`config.mk`:
```
export PLATFORM = asap7
export DESIGN_NAME = dmem_access_ctrl
export DESIGN_NICKNAME = d
export VERILOG_FILES = /design/src/rtl/dmem_access_ctrl.sv
export SDC_FILE = /design/constraint.sdc
export NUM_CORES = 1
export LEC_CHECK = 0
export BUFFER_PORTS_ARGS = -buffer_cell BUFx4_ASAP7_75t_R
export CAP_MARGIN = 20
export CELL_PAD_IN_SITES_DETAIL_PLACEMENT = 0
export CELL_PAD_IN_SITES_GLOBAL_PLACEMENT = 2
export CORE_MARGIN = 1.5
export CORE_UTILIZATION = 37
export CORNER = BC
export CTS_CLUSTER_DIAMETER = 30
export CTS_CLUSTER_SIZE = 40
export DETAILED_ROUTE_END_ITERATION = 10
export HOLD_SLACK_MARGIN = 2.0
export MAX_ROUTING_LAYER = M5
export PLACE_DENSITY_LB_ADDON = 0.1
export SYNTH_ARGS = -nofsm -noshare
export SYNTH_HDL_FRONTEND = slang
export SYNTH_SLANG_ARGS = --single-unit
```
`constraint.sdc`:
```
# times in ps, capacitances in fF
create_clock -name clk -period 430 [get_ports clk]
set_input_delay 64.5 -clock clk [delete_from_list [all_inputs] [get_ports clk]]
set_output_delay 64.5 -clock clk [all_outputs]
set_load 5 [all_outputs]
```
`src/rtl/dmem_access_ctrl.sv`:
```
// MEM-stage data memory access controller: turns one load/store into a single
// req/ack bus transaction, formats store lanes, extends load data, and stalls the pipeline.
module dmem_access_ctrl #(
    parameter int unsigned TIMEOUT_CYCLES = 256,
    parameter int unsigned CNT_W          = 9
) (
    input  logic        clk,
    input  logic        reset_n,
    input  logic        mem_read,
    input  logic        mem_write,
    input  logic [2:0]  mask,
    input  logic [31:0] addr,
    input  logic [31:0] wdata,
    output logic        bus_req,
    output logic        bus_we,
    output logic [31:0] bus_addr,
    output logic [3:0]  bus_be,
    output logic [31:0] bus_wdata,
    input  logic        bus_ack,
    input  logic [31:0] bus_rdata,
    output logic [31:0] load_data,
    output logic        stall,
    output logic        access_err,
    output logic        timeout_err
);

    typedef enum logic [1:0] {
        IDLE = 2'd0,
        BUSY = 2'd1,
        DONE = 2'd2
    } state_e;

    localparam logic [CNT_W:0] TMO_LIMIT = (CNT_W+1)'(TIMEOUT_CYCLES);

    state_e state_q, state_d;

    logic             bus_req_q, bus_we_q, timeout_err_q;
    logic [31:0]      bus_addr_q, bus_wdata_q, load_data_q;
    logic [3:0]       bus_be_q;
    logic [2:0]       mask_q;
    logic [1:0]       lane_q;
    logic [CNT_W-1:0] cnt_q;
    logic [CNT_W:0]   cnt_next;

    logic        access, is_write, illegal, start, timeout_hit;
    logic [1:0]  lane;
    logic [3:0]  be_fmt;
    logic [31:0] wdata_fmt, load_ext;
    logic [7:0]  rd_byte;
    logic [15:0] rd_half;

    assign access   = mem_read | mem_write;
    assign is_write = mem_write;
    assign lane     = addr[1:0];
    assign start    = (state_q == IDLE) && access && !illegal;
    assign cnt_next = {1'b0, cnt_q} + {{CNT_W{1'b0}}, 1'b1};

    // A zero limit disables the abort entirely.
    assign timeout_hit = (TIMEOUT_CYCLES != 0) && (state_q == BUSY) && !bus_ack
                         && (cnt_next == TMO_LIMIT);

    always_comb begin
        illegal = 1'b0;
        case (mask)
            3'b011, 3'b110, 3'b111: illegal = 1'b1;
            default: ;
        endcase
        if (is_write && mask[2] && mask[0])
            illegal = 1'b1;
        if ((mask[1:0] == 2'b01) && addr[0])
            illegal = 1'b1;
        if ((mask[1:0] == 2'b10) && (addr[1:0] != 2'b00))
            illegal = 1'b1;
    end

    always_comb begin
        be_fmt    = 4'b1111;
        wdata_fmt = wdata;
        if (is_write) begin
            case (mask[1:0])
                2'b00: begin
                    be_fmt    = 4'b0001 << lane;
                    wdata_fmt = {4{wdata[7:0]}};
                end
                2'b01: begin
                    be_fmt    = 4'b0011 << lane;
                    wdata_fmt = {2{wdata[15:0]}};
                end
                default: ;
            endcase
        end
    end

    // Lane selection uses the latched address so inputs may change during BUSY.
    always_comb begin
        case (lane_q)
            2'd0:    rd_byte = bus_rdata[7:0];
            2'd1:    rd_byte = bus_rdata[15:8];
            2'd2:    rd_byte = bus_rdata[23:16];
            default: rd_byte = bus_rdata[31:24];
        endcase
        rd_half = lane_q[1] ? bus_rdata[31:16] : bus_rdata[15:0];
        case (mask_q)
            3'b000:  load_ext = {{24{rd_byte[7]}}, rd_byte};
            3'b100:  load_ext = {24'd0, rd_byte};
            3'b001:  load_ext = {{16{rd_half[15]}}, rd_half};
            3'b101:  load_ext = {16'd0, rd_half};
            default: load_ext = bus_rdata;
        endcase
    end

    always_ff @(posedge clk or negedge reset_n) begin
        if (!reset_n)
            state_q <= IDLE;
        else
            state_q <= state_d;
    end

    always_comb begin
        state_d = state_q;
        case (state_q)
            IDLE:    if (start) state_d = BUSY;
            BUSY:    if (bus_ack || timeout_hit) state_d = DONE;
            DONE:    state_d = IDLE;
            default: state_d = IDLE;
        endcase
    end

    always_comb begin
        stall      = 1'b0;
        access_err = 1'b0;
        case (state_q)
            IDLE: begin
                stall      = start;
                access_err = access && illegal;
            end
            BUSY:    stall = 1'b1;
            default: ;
        endcase
    end

    always_ff @(posedge clk or negedge reset_n) begin
        if (!reset_n) begin
            bus_req_q     <= 1'b0;
            bus_we_q      <= 1'b0;
            bus_addr_q    <= '0;
            bus_be_q      <= '0;
            bus_wdata_q   <= '0;
            mask_q        <= '0;
            lane_q        <= '0;
            load_data_q   <= '0;
            timeout_err_q <= 1'b0;
            cnt_q         <= '0;
        end else begin
            timeout_err_q <= timeout_hit;
            if (start) begin
                bus_req_q   <= 1'b1;
                bus_we_q    <= is_write;
                bus_addr_q  <= {addr[31:2], 2'b00};
                bus_be_q    <= be_fmt;
                bus_wdata_q <= wdata_fmt;
                mask_q      <= mask;
                lane_q      <= lane;
                cnt_q       <= '0;
            end else if (state_q == BUSY) begin
                if (bus_ack) begin
                    bus_req_q <= 1'b0;
                    if (!bus_we_q)
                        load_data_q <= load_ext;
                end else if (timeout_hit) begin
                    bus_req_q   <= 1'b0;
                    load_data_q <= '0;
                end else begin
                    cnt_q <= cnt_next[CNT_W-1:0];
                end
            end
        end
    end

    assign bus_req     = bus_req_q;
    assign bus_we      = bus_we_q;
    assign bus_addr    = bus_addr_q;
    assign bus_be      = bus_be_q;
    assign bus_wdata   = bus_wdata_q;
    assign load_data   = load_data_q;
    assign timeout_err = timeout_err_q;

endmodule
```
==> summary.md, run 1 <==
| Metric | Value |
|---|---|
| Least-Margin Pin Slew | `approximately 250 ps` |
| CTS sink count | `between 100 and 150` |
| Drc violations | `0` |
| Synth warn | `1` |
| Vias per cell | `6.46` |
| Setup crit start | `state_q[1]` |
| Largest net degree at the start of global routing | `93` |
| Vias | `around 7300` |
| Die Y | `19.0 um` |
| Final setup vio count | `0` |
| Synthesized area | `roughly 94 um^2` |
| Syn Area/Cell | `~0.14 um^2` |
| Grt total ovfl | `0` |
| Hold buffer count at CTS | `0` |
| Post-route ant nets | `0` |
| Filler cells | `around 1400` |
| Period utilisation layout | `between 60% and 70%` |
| Synth Flop Type | `DFFASRHQNx1` |
| Starting Density | `between 30% and 40%` |
| Post-route worst setup slack | `approximately 140 ps` |
| Status | `finished clean` |
| Async SR Flop Fraction | `100%` |
| CP Class | `reg2out` |
| Buffers added on ports | `approximately 210` |
| Crit-path max cell delay | `just under 60 ps` |
| Dominant cells by area after synthesis | `DFFASRHQNx1 (47%), AND2x2 (8.5%), AO21x1 (8.3%), INVx1 (5.8%), OA211x2 (4.5%)` |
| Placed cell areas | `around 120 um^2` |
| Seq/Total Area, Yosys | `47.0%` |
| Post-Syn Instances | `696` |
| CP arrival | `between 200 and 250 ps` |
| CP max-delay cell | `DFFASRHQNx1` |
| Fin area | `roughly 130 um^2` |
| Worst vdd ir | `around 0.0048 V` |
| Slew Viols, Final | `0` |
| Core area | `approximately 250 um^2` |
| Dpl hpwl | `~1800 um` |
| Starting DRC count in detailed routing | `about 220` |
| CTS HTree Levels | `4` |
| Worst skew pair latency | `between 60 and 70 ps` |
| Register bit total from synthesis | `approximately 120` |
| Std cell rows | `between 50 and 60` |
| ANT cells | `0` |
| Reg2reg start | `state_q[1]` |
| Most common cell in the netlist | `INVx1` |
| Critical Path RT | `approximately 370 ps` |
| Synth area leader | `DFFASRHQNx1` |
| Root Driver | `BUFx4` |
| Pwr/cell area | `around 18000 mW/mm^2` |
| Top cell type's share of synthesized area | `between 40% and 50%` |
| Top cells by count, synth | `INVx1 (125), DFFASRHQNx1 (117), AND2x2 (92)` |
| Worst slack at placement | `approximately 140 ps` |
| Max Clock Skew | `4.40 ps` |
| Final core occ | `about half` |
| Tmin final | `around 290 ps` |
| Post_cts resized | `0` |
| CTS tree | `built` |
| RSZ-0062 raised after global routing | `false` |
| Die area | `360 um^2` |
| CP Capture Type | `output port` |
| GP Congestion | `~0.60` |
| Layout area overhead | `32.9%` |
| FF/Latch Area | `around 44 um^2` |
| CTS Buf Count | `17` |
| Post-Route WL | `~2500 um` |
| Worst-path maximum fanout | `6` |
| Layout cell share with drive strength beyond 1 | `between 40% and 50%` |
| Clock-pin slew on the worst setup and hold paths | `between 10 and 15 ps` |
| First-pass iteration count of the detailed router | `4` |
| Global-route wire length before repair | `roughly 3800 um` |
| Chip width | `19.0 um` |
| Drt wl/cell | `between 2 and 2.5 um` |
| Overall global routing resource usage | `10.9%` |
| Power Total | `between 2 and 2.5 mW` |
| # IOs | `approximately 210` |
| Final setup TNS | `0 ps` |
| Multi-input gate area | `between 40 and 50 um^2` |
| Yosys cell types | `33` |
| Final hold viol count | `0` |
| Final #Nets | `~1100` |
| Max-capacitance violation count | `0` |
| Post-CTS Setup Inserts | `0` |
| Relative slew slack | `roughly 23%` |
| Pleak | `roughly 66 nW` |
| CP Cell Sequence | `OA211x2 -> INVx1 -> OR2x2 -> NAND2x1 -> BUFx4` |
| Crit path launch type | `flip-flop` |
| Bufs on Longest Clock Path | `2` |
| Vias in the first global route | `6903` |
| Worst Hold Class | `in2async` |
| Peak Freq | `3430 MHz` |
==> cell families after synthesis <==
group | after synthesis | synth area share, %
compound gates | 224 | 25.1
simple gates | 178 | 16.9
flops | 117 | 47.0
buf+inv | 172 | 10.4
xor+xnor | 3 | 0.510
other cells | 2 | 0.0927
==> critical path, delay by kind of cell (launching register included) <==
family | cells | cell delay [ps]
AND/OR/NAND/NOR | 2 | 29
buffers and inverters | 2 | 36
AO/OA/AOI/OAI | 1 | 40
flip-flops | 1 | 58
==> power by group <==
| group | internal, mW | total (mW) | switching, mW |
|---|---|---|---|
| logic | 0.541 | 1.16 | 0.618 |
| clock network | 0.259 | 0.470 | 0.211 |
| registers | 0.599 | 0.680 | 0.0810 |
==> placed cells by master (no fill, tap or decap), types with 2 or more instances in the layout <==
cell,netlist,routed
AO21x1,90,90
AO21x2,12,12
AND2x2,92,92
AO32x1,8,8
OA21x2,38,38
NOR3x1,2,2
OA211x2,36,36
AO221x1,16,16
TIEHIx1,1,117
INVx1,125,125
TIELOx1,1,2
AO22x1,5,5
BUFx4,0,207
AOI21x1,6,6
OR4x1,5,5
INVx5,0,8
NAND2x1,17,17
OR2x2,13,13
OAI21x1,4,4
BUFx3,5,3
OR3x1,17,17
BUFx10,0,16
NOR2x1,4,4
INVx3,0,2
XOR2x2,3,3
OR5x1,2,2
DFFASRHQNx1,117,117
AND3x1,23,23
OAI22x1,6,6
INVx4,0,2
AOI22x1,2,2
==> stage by stage <==
step | cells | hold slack, ps
6_report | 1124 | 19.3
5_1_grt | 1124 | 20.1
4_1_cts | 1124 | 20.6
3_5_place_dp | 1092 | 38.5
3_3_place_gp | 1092 | 38.3
2_1_floorplan | 813 | 37.0
==> layer usage <==
layer | global-route usage [%] | vias up | wire (um)
M2 | 18.6 | 3923 | 984
M7 | - | - | 0
M1 | - | 2786 | -
M3 | 14.4 | 428 | 1060
M6 | - | 0 | 0
M4 | 4.73 | 119 | 281
M5 | 3.95 | 0 | 169
==> flip-flops by register name (all words and copies together) (netlist names) <==
signal and cells:
bus_wdata 32, load_data 32, bus_addr 30, cnt_q 9, bus_be 4, mask_q 3, lane_q 2, state_q 2
bus_req 1, bus_we 1, timeout_err 1
==> path summary, 6_finish.rpt <==
path,to,slack [ps],cells after the start
worst max-delay path,stall,138,5
worst min-delay path,cnt_q[7],19,1
worst max register to register,bus_wdata[30],155,5
worst min register to register,bus_req,38,1
max in group asynchronous,bus_wdata[23],331,2
min in group clk,mask_q[2],22,2
==> final cells by class <==
| class | instances | area share, % |
|---|---|---|
| inverter | 125 | 4.36 |
| timing repair buffer | 210 | 17.1 |
| clock inverter | 14 | 1.44 |
| multi-input combinational | 405 | 32.0 |
| clock buffer | 18 | 2.87 |
| tap | 116 | 2.70 |
| tie | 119 | 4.15 |
| sequential | 117 | 35.4 |
(Power assumes the default switching activity.)
==> inputs of run 2 (changes only) <==
--- a/config.mk
+++ b/config.mk
@@ -10,7 +10,7 @@
 export CELL_PAD_IN_SITES_DETAIL_PLACEMENT = 0
 export CELL_PAD_IN_SITES_GLOBAL_PLACEMENT = 2
 export CORE_MARGIN = 1.5
-export CORE_UTILIZATION = 37
+export CORE_UTILIZATION = 34
 export CORNER = BC
 export CTS_CLUSTER_DIAMETER = 30
 export CTS_CLUSTER_SIZE = 40
==> constraint.sdc (replaced) <==
# times in ps, capacitances in fF
create_clock -name clk -period 270 [get_ports clk]
set_input_delay 40.5 -clock clk [delete_from_list [all_inputs] [get_ports clk]]
set_output_delay 40.5 -clock clk [all_outputs]
set_load 5 [all_outputs]
==> summary.md, run 2 (same netlist as run 1, synthesis figures left out) <==
| Metric | Value |
|---|---|
| CP Capture Type | `output port` |
| Core area | `274 um^2 (+9.8%)` |
| CP max-delay cell | `DFFASRHQNx1` |
| Largest net degree at the start of global routing | `85 (-8.6%)` |
| Reg power frac | `29.1% (-0.4 points)` |
| Peak Freq | `slightly below 4000 MHz` |
| Starting Density | `34.4% (-3.4 points)` |
| Fin Hold WS | `2.97 ps (-16.3 ps)` |
| Crit path launch type | `flip-flop` |
| GP Congestion | `0.597 (-0.91%)` |
| Worst Path Buf+Inv | `2 (unchanged)` |
| Die area | `386 um^2 (+7.4%)` |
| Vias | `7480 (+3.1%)` |
| Die Y | `19.7 um (+3.6%)` |
| Layout cell share with drive strength beyond 1 | `44.5% (+0.99 points)` |
| Worst-path maximum fanout | `4 (-2)` |
| Sw frac | `38.9% (-0.52 points)` |
| CP arrival | `215 ps (-12 ps)` |
| Fin area | `127 um^2 (+1.6%)` |
| Max Clock Skew | `4.32 ps (-0.0854 ps)` |
| Period utilisation layout | `about 95%` |
| Final setup TNS | `0 ps (unchanged)` |
| CTS sink count | `117 (unchanged)` |
| Clock share of power | `20.3% (about the same)` |
| Worst Hold Class | `in2async` |
| Status | `finished clean` |
| Vias in the first global route | `7026 (+1.8%)` |
| Dpl hpwl | `1930 um (+4.9%)` |
| CTS HTree Levels | `4 (unchanged)` |
| Root Driver | `BUFx4` |
| First-pass iteration count of the detailed router | `4 (unchanged)` |
| Tmin final | `approximately 260 ps` |
| Post-route worst setup slack | `14.0 ps (-124 ps)` |
| Placed cell areas | `122 um^2 (+1.3%)` |
| Slew Viols, Final | `0 (unchanged)` |
| Worst vdd ir | `0.00943 V (+98%)` |
| CTS Buf Count | `17 (unchanged)` |
| CP Cell Sequence | `OA211x2 -> INVx1 -> OR2x2 -> NAND2x1 -> BUFx4` |
| Final #Nets | `1117 (+1.6%)` |
| Delay-heaviest family, CP | `flip-flops` |
| Buffers added on ports | `206 (unchanged)` |
| Worst Reg-to-Reg Cells | `5 (unchanged)` |
| Critical Path RT | `230 ps (-136 ps)` |
| Final hold viol count | `0 (unchanged)` |
| Grt total ovfl | `0 (unchanged)` |
| Global-route wire length before repair | `3920 um (+2.8%)` |
| CTS tree | `built` |
| Post-Route WL | `2580 um (+3.2%)` |
| Commonest non-fill, non-tap cell in the layout | `BUFx4` |
| Pwr/cell area | `29100 mW/mm^2 (+58%)` |
| Starting DRC count in detailed routing | `143 (-36%)` |
| Commonest cells after routing, fill and taps aside | `BUFx4 (207), INVx1 (125), DFFASRHQNx1 (117), TIEHIx1 (117), AND2x2 (92)` |
| Sw Pwr | `1.44 mW (+58%)` |
| Vias per cell | `6.52 (+0.93%)` |
| Relative slew slack | `44.2% (+21 points)` |
| Comb pwr share | `50.6% (+0.4 points)` |
| Least-Margin Pin Slew | `178 ps (-67.9 ps)` |
| Chip width | `19.7 um (+3.6%)` |
| Overall global routing resource usage | `10.5% (-0.38 points)` |
| # IOs | `209 (unchanged)` |
| CP Class | `reg2out` |
| Max-capacitance violation count | `0 (unchanged)` |
| Final setup vio count | `0 (unchanged)` |
| Crit-path max cell delay | `51 ps (-7 ps)` |
| Layout area overhead | `35.0%` |
| Bufs on Longest Clock Path | `2 (unchanged)` |
| RSZ-0062 raised after global routing | `false` |
| ANT cells | `0 (unchanged)` |
| Post-route ant nets | `0 (unchanged)` |
| Worst skew pair latency | `63 ps (about the same)` |
| Levels on crit path | `5 (unchanged)` |
| P_int | `2.27 mW (+62%)` |
| Worst slack at placement | `39.9 ps (-96.3 ps)` |
| Drc violations | `0 (unchanged)` |
| Drt wl/cell | `2.25 um (+1.0%)` |
| Clock-pin slew on the worst setup and hold paths | `12 ps (about the same)` |
| Pleak | `67.7 nW (+3.2%)` |
| Std cell rows | `61 (+5.2%)` |
run 2: power groups by stage:
stage	clock network (mW)	logic, mW	registers (mW)
after floorplan	0	1.33	1.06
after global placement	0	1.88	1.09
after detailed placement	0	1.88	1.09
after CTS	0.760	1.89	1.08
after global routing	0.784	1.96	1.09
final	0.752	1.88	1.08
run 2: layer usage:
metal / up-vias / wire (um) / global-route usage, %
M1: 2822 / - / -
M2: 4089 / 1040 / 18.5
M3: 438 / 1090 / 13.9
M4: 131 / 288 / 4.20
M5: 0 / 166 / 3.61
M6: 0 / 0 / -
M7: - / 0 / -
run 2: through the flow:
step | instances | power [mW] | util, %
after floorplan | 813 | 2.39 | -
after global placement | 1108 | 2.97 | 44.4
after detailed placement | 1108 | 2.97 | 44.4
after CTS | 1146 | 3.73 | 46.4
after global routing | 1148 | 3.84 | 46.5
final | 1148 | 3.71 | 46.5
run 2: final cells by class:
type	instances	area, um^2
Clock buffer	21	3.92
Clock inverter	11	1.28
Fill cell	1541	147
Inverter	125	5.47
Multi-Input combinational cell	405	40.1
Sequential cell	117	44.4
Tap cell	122	3.56
Tie cell	119	5.21
Timing Repair Buffer	228	23.5
run 2: worst paths after layout:
kind                                   start            to  slack (ps)
worst min-delay path                 reset_n      cnt_q[6]           3
worst max-delay path              state_q[0]         stall          14
worst min register to register  bus_wdata[8]  bus_wdata[8]          40
min in group clk                     addr[9]   bus_addr[9]           7
worst max register to register    state_q[0]  bus_wdata[9]          27
max in group asynchronous            reset_n  bus_addr[19]         179
run 2: timing repair:
item,4_1_cts,5_1_grt
setup buffers,1,2
hold endpoints to repair,48,0
endpoints found under the setup margin,1,1
hold buffers,5,0
resized for setup,0,0
run 2: worst register-to-register path: cells and delay by family, from the launching register on:
kind                   cells  stage delay [ps]
DFF                        1               51
AOI/OAI and AO/OA          2              119
buffers and inverters      2               36
and+or+nand+nor            1               22
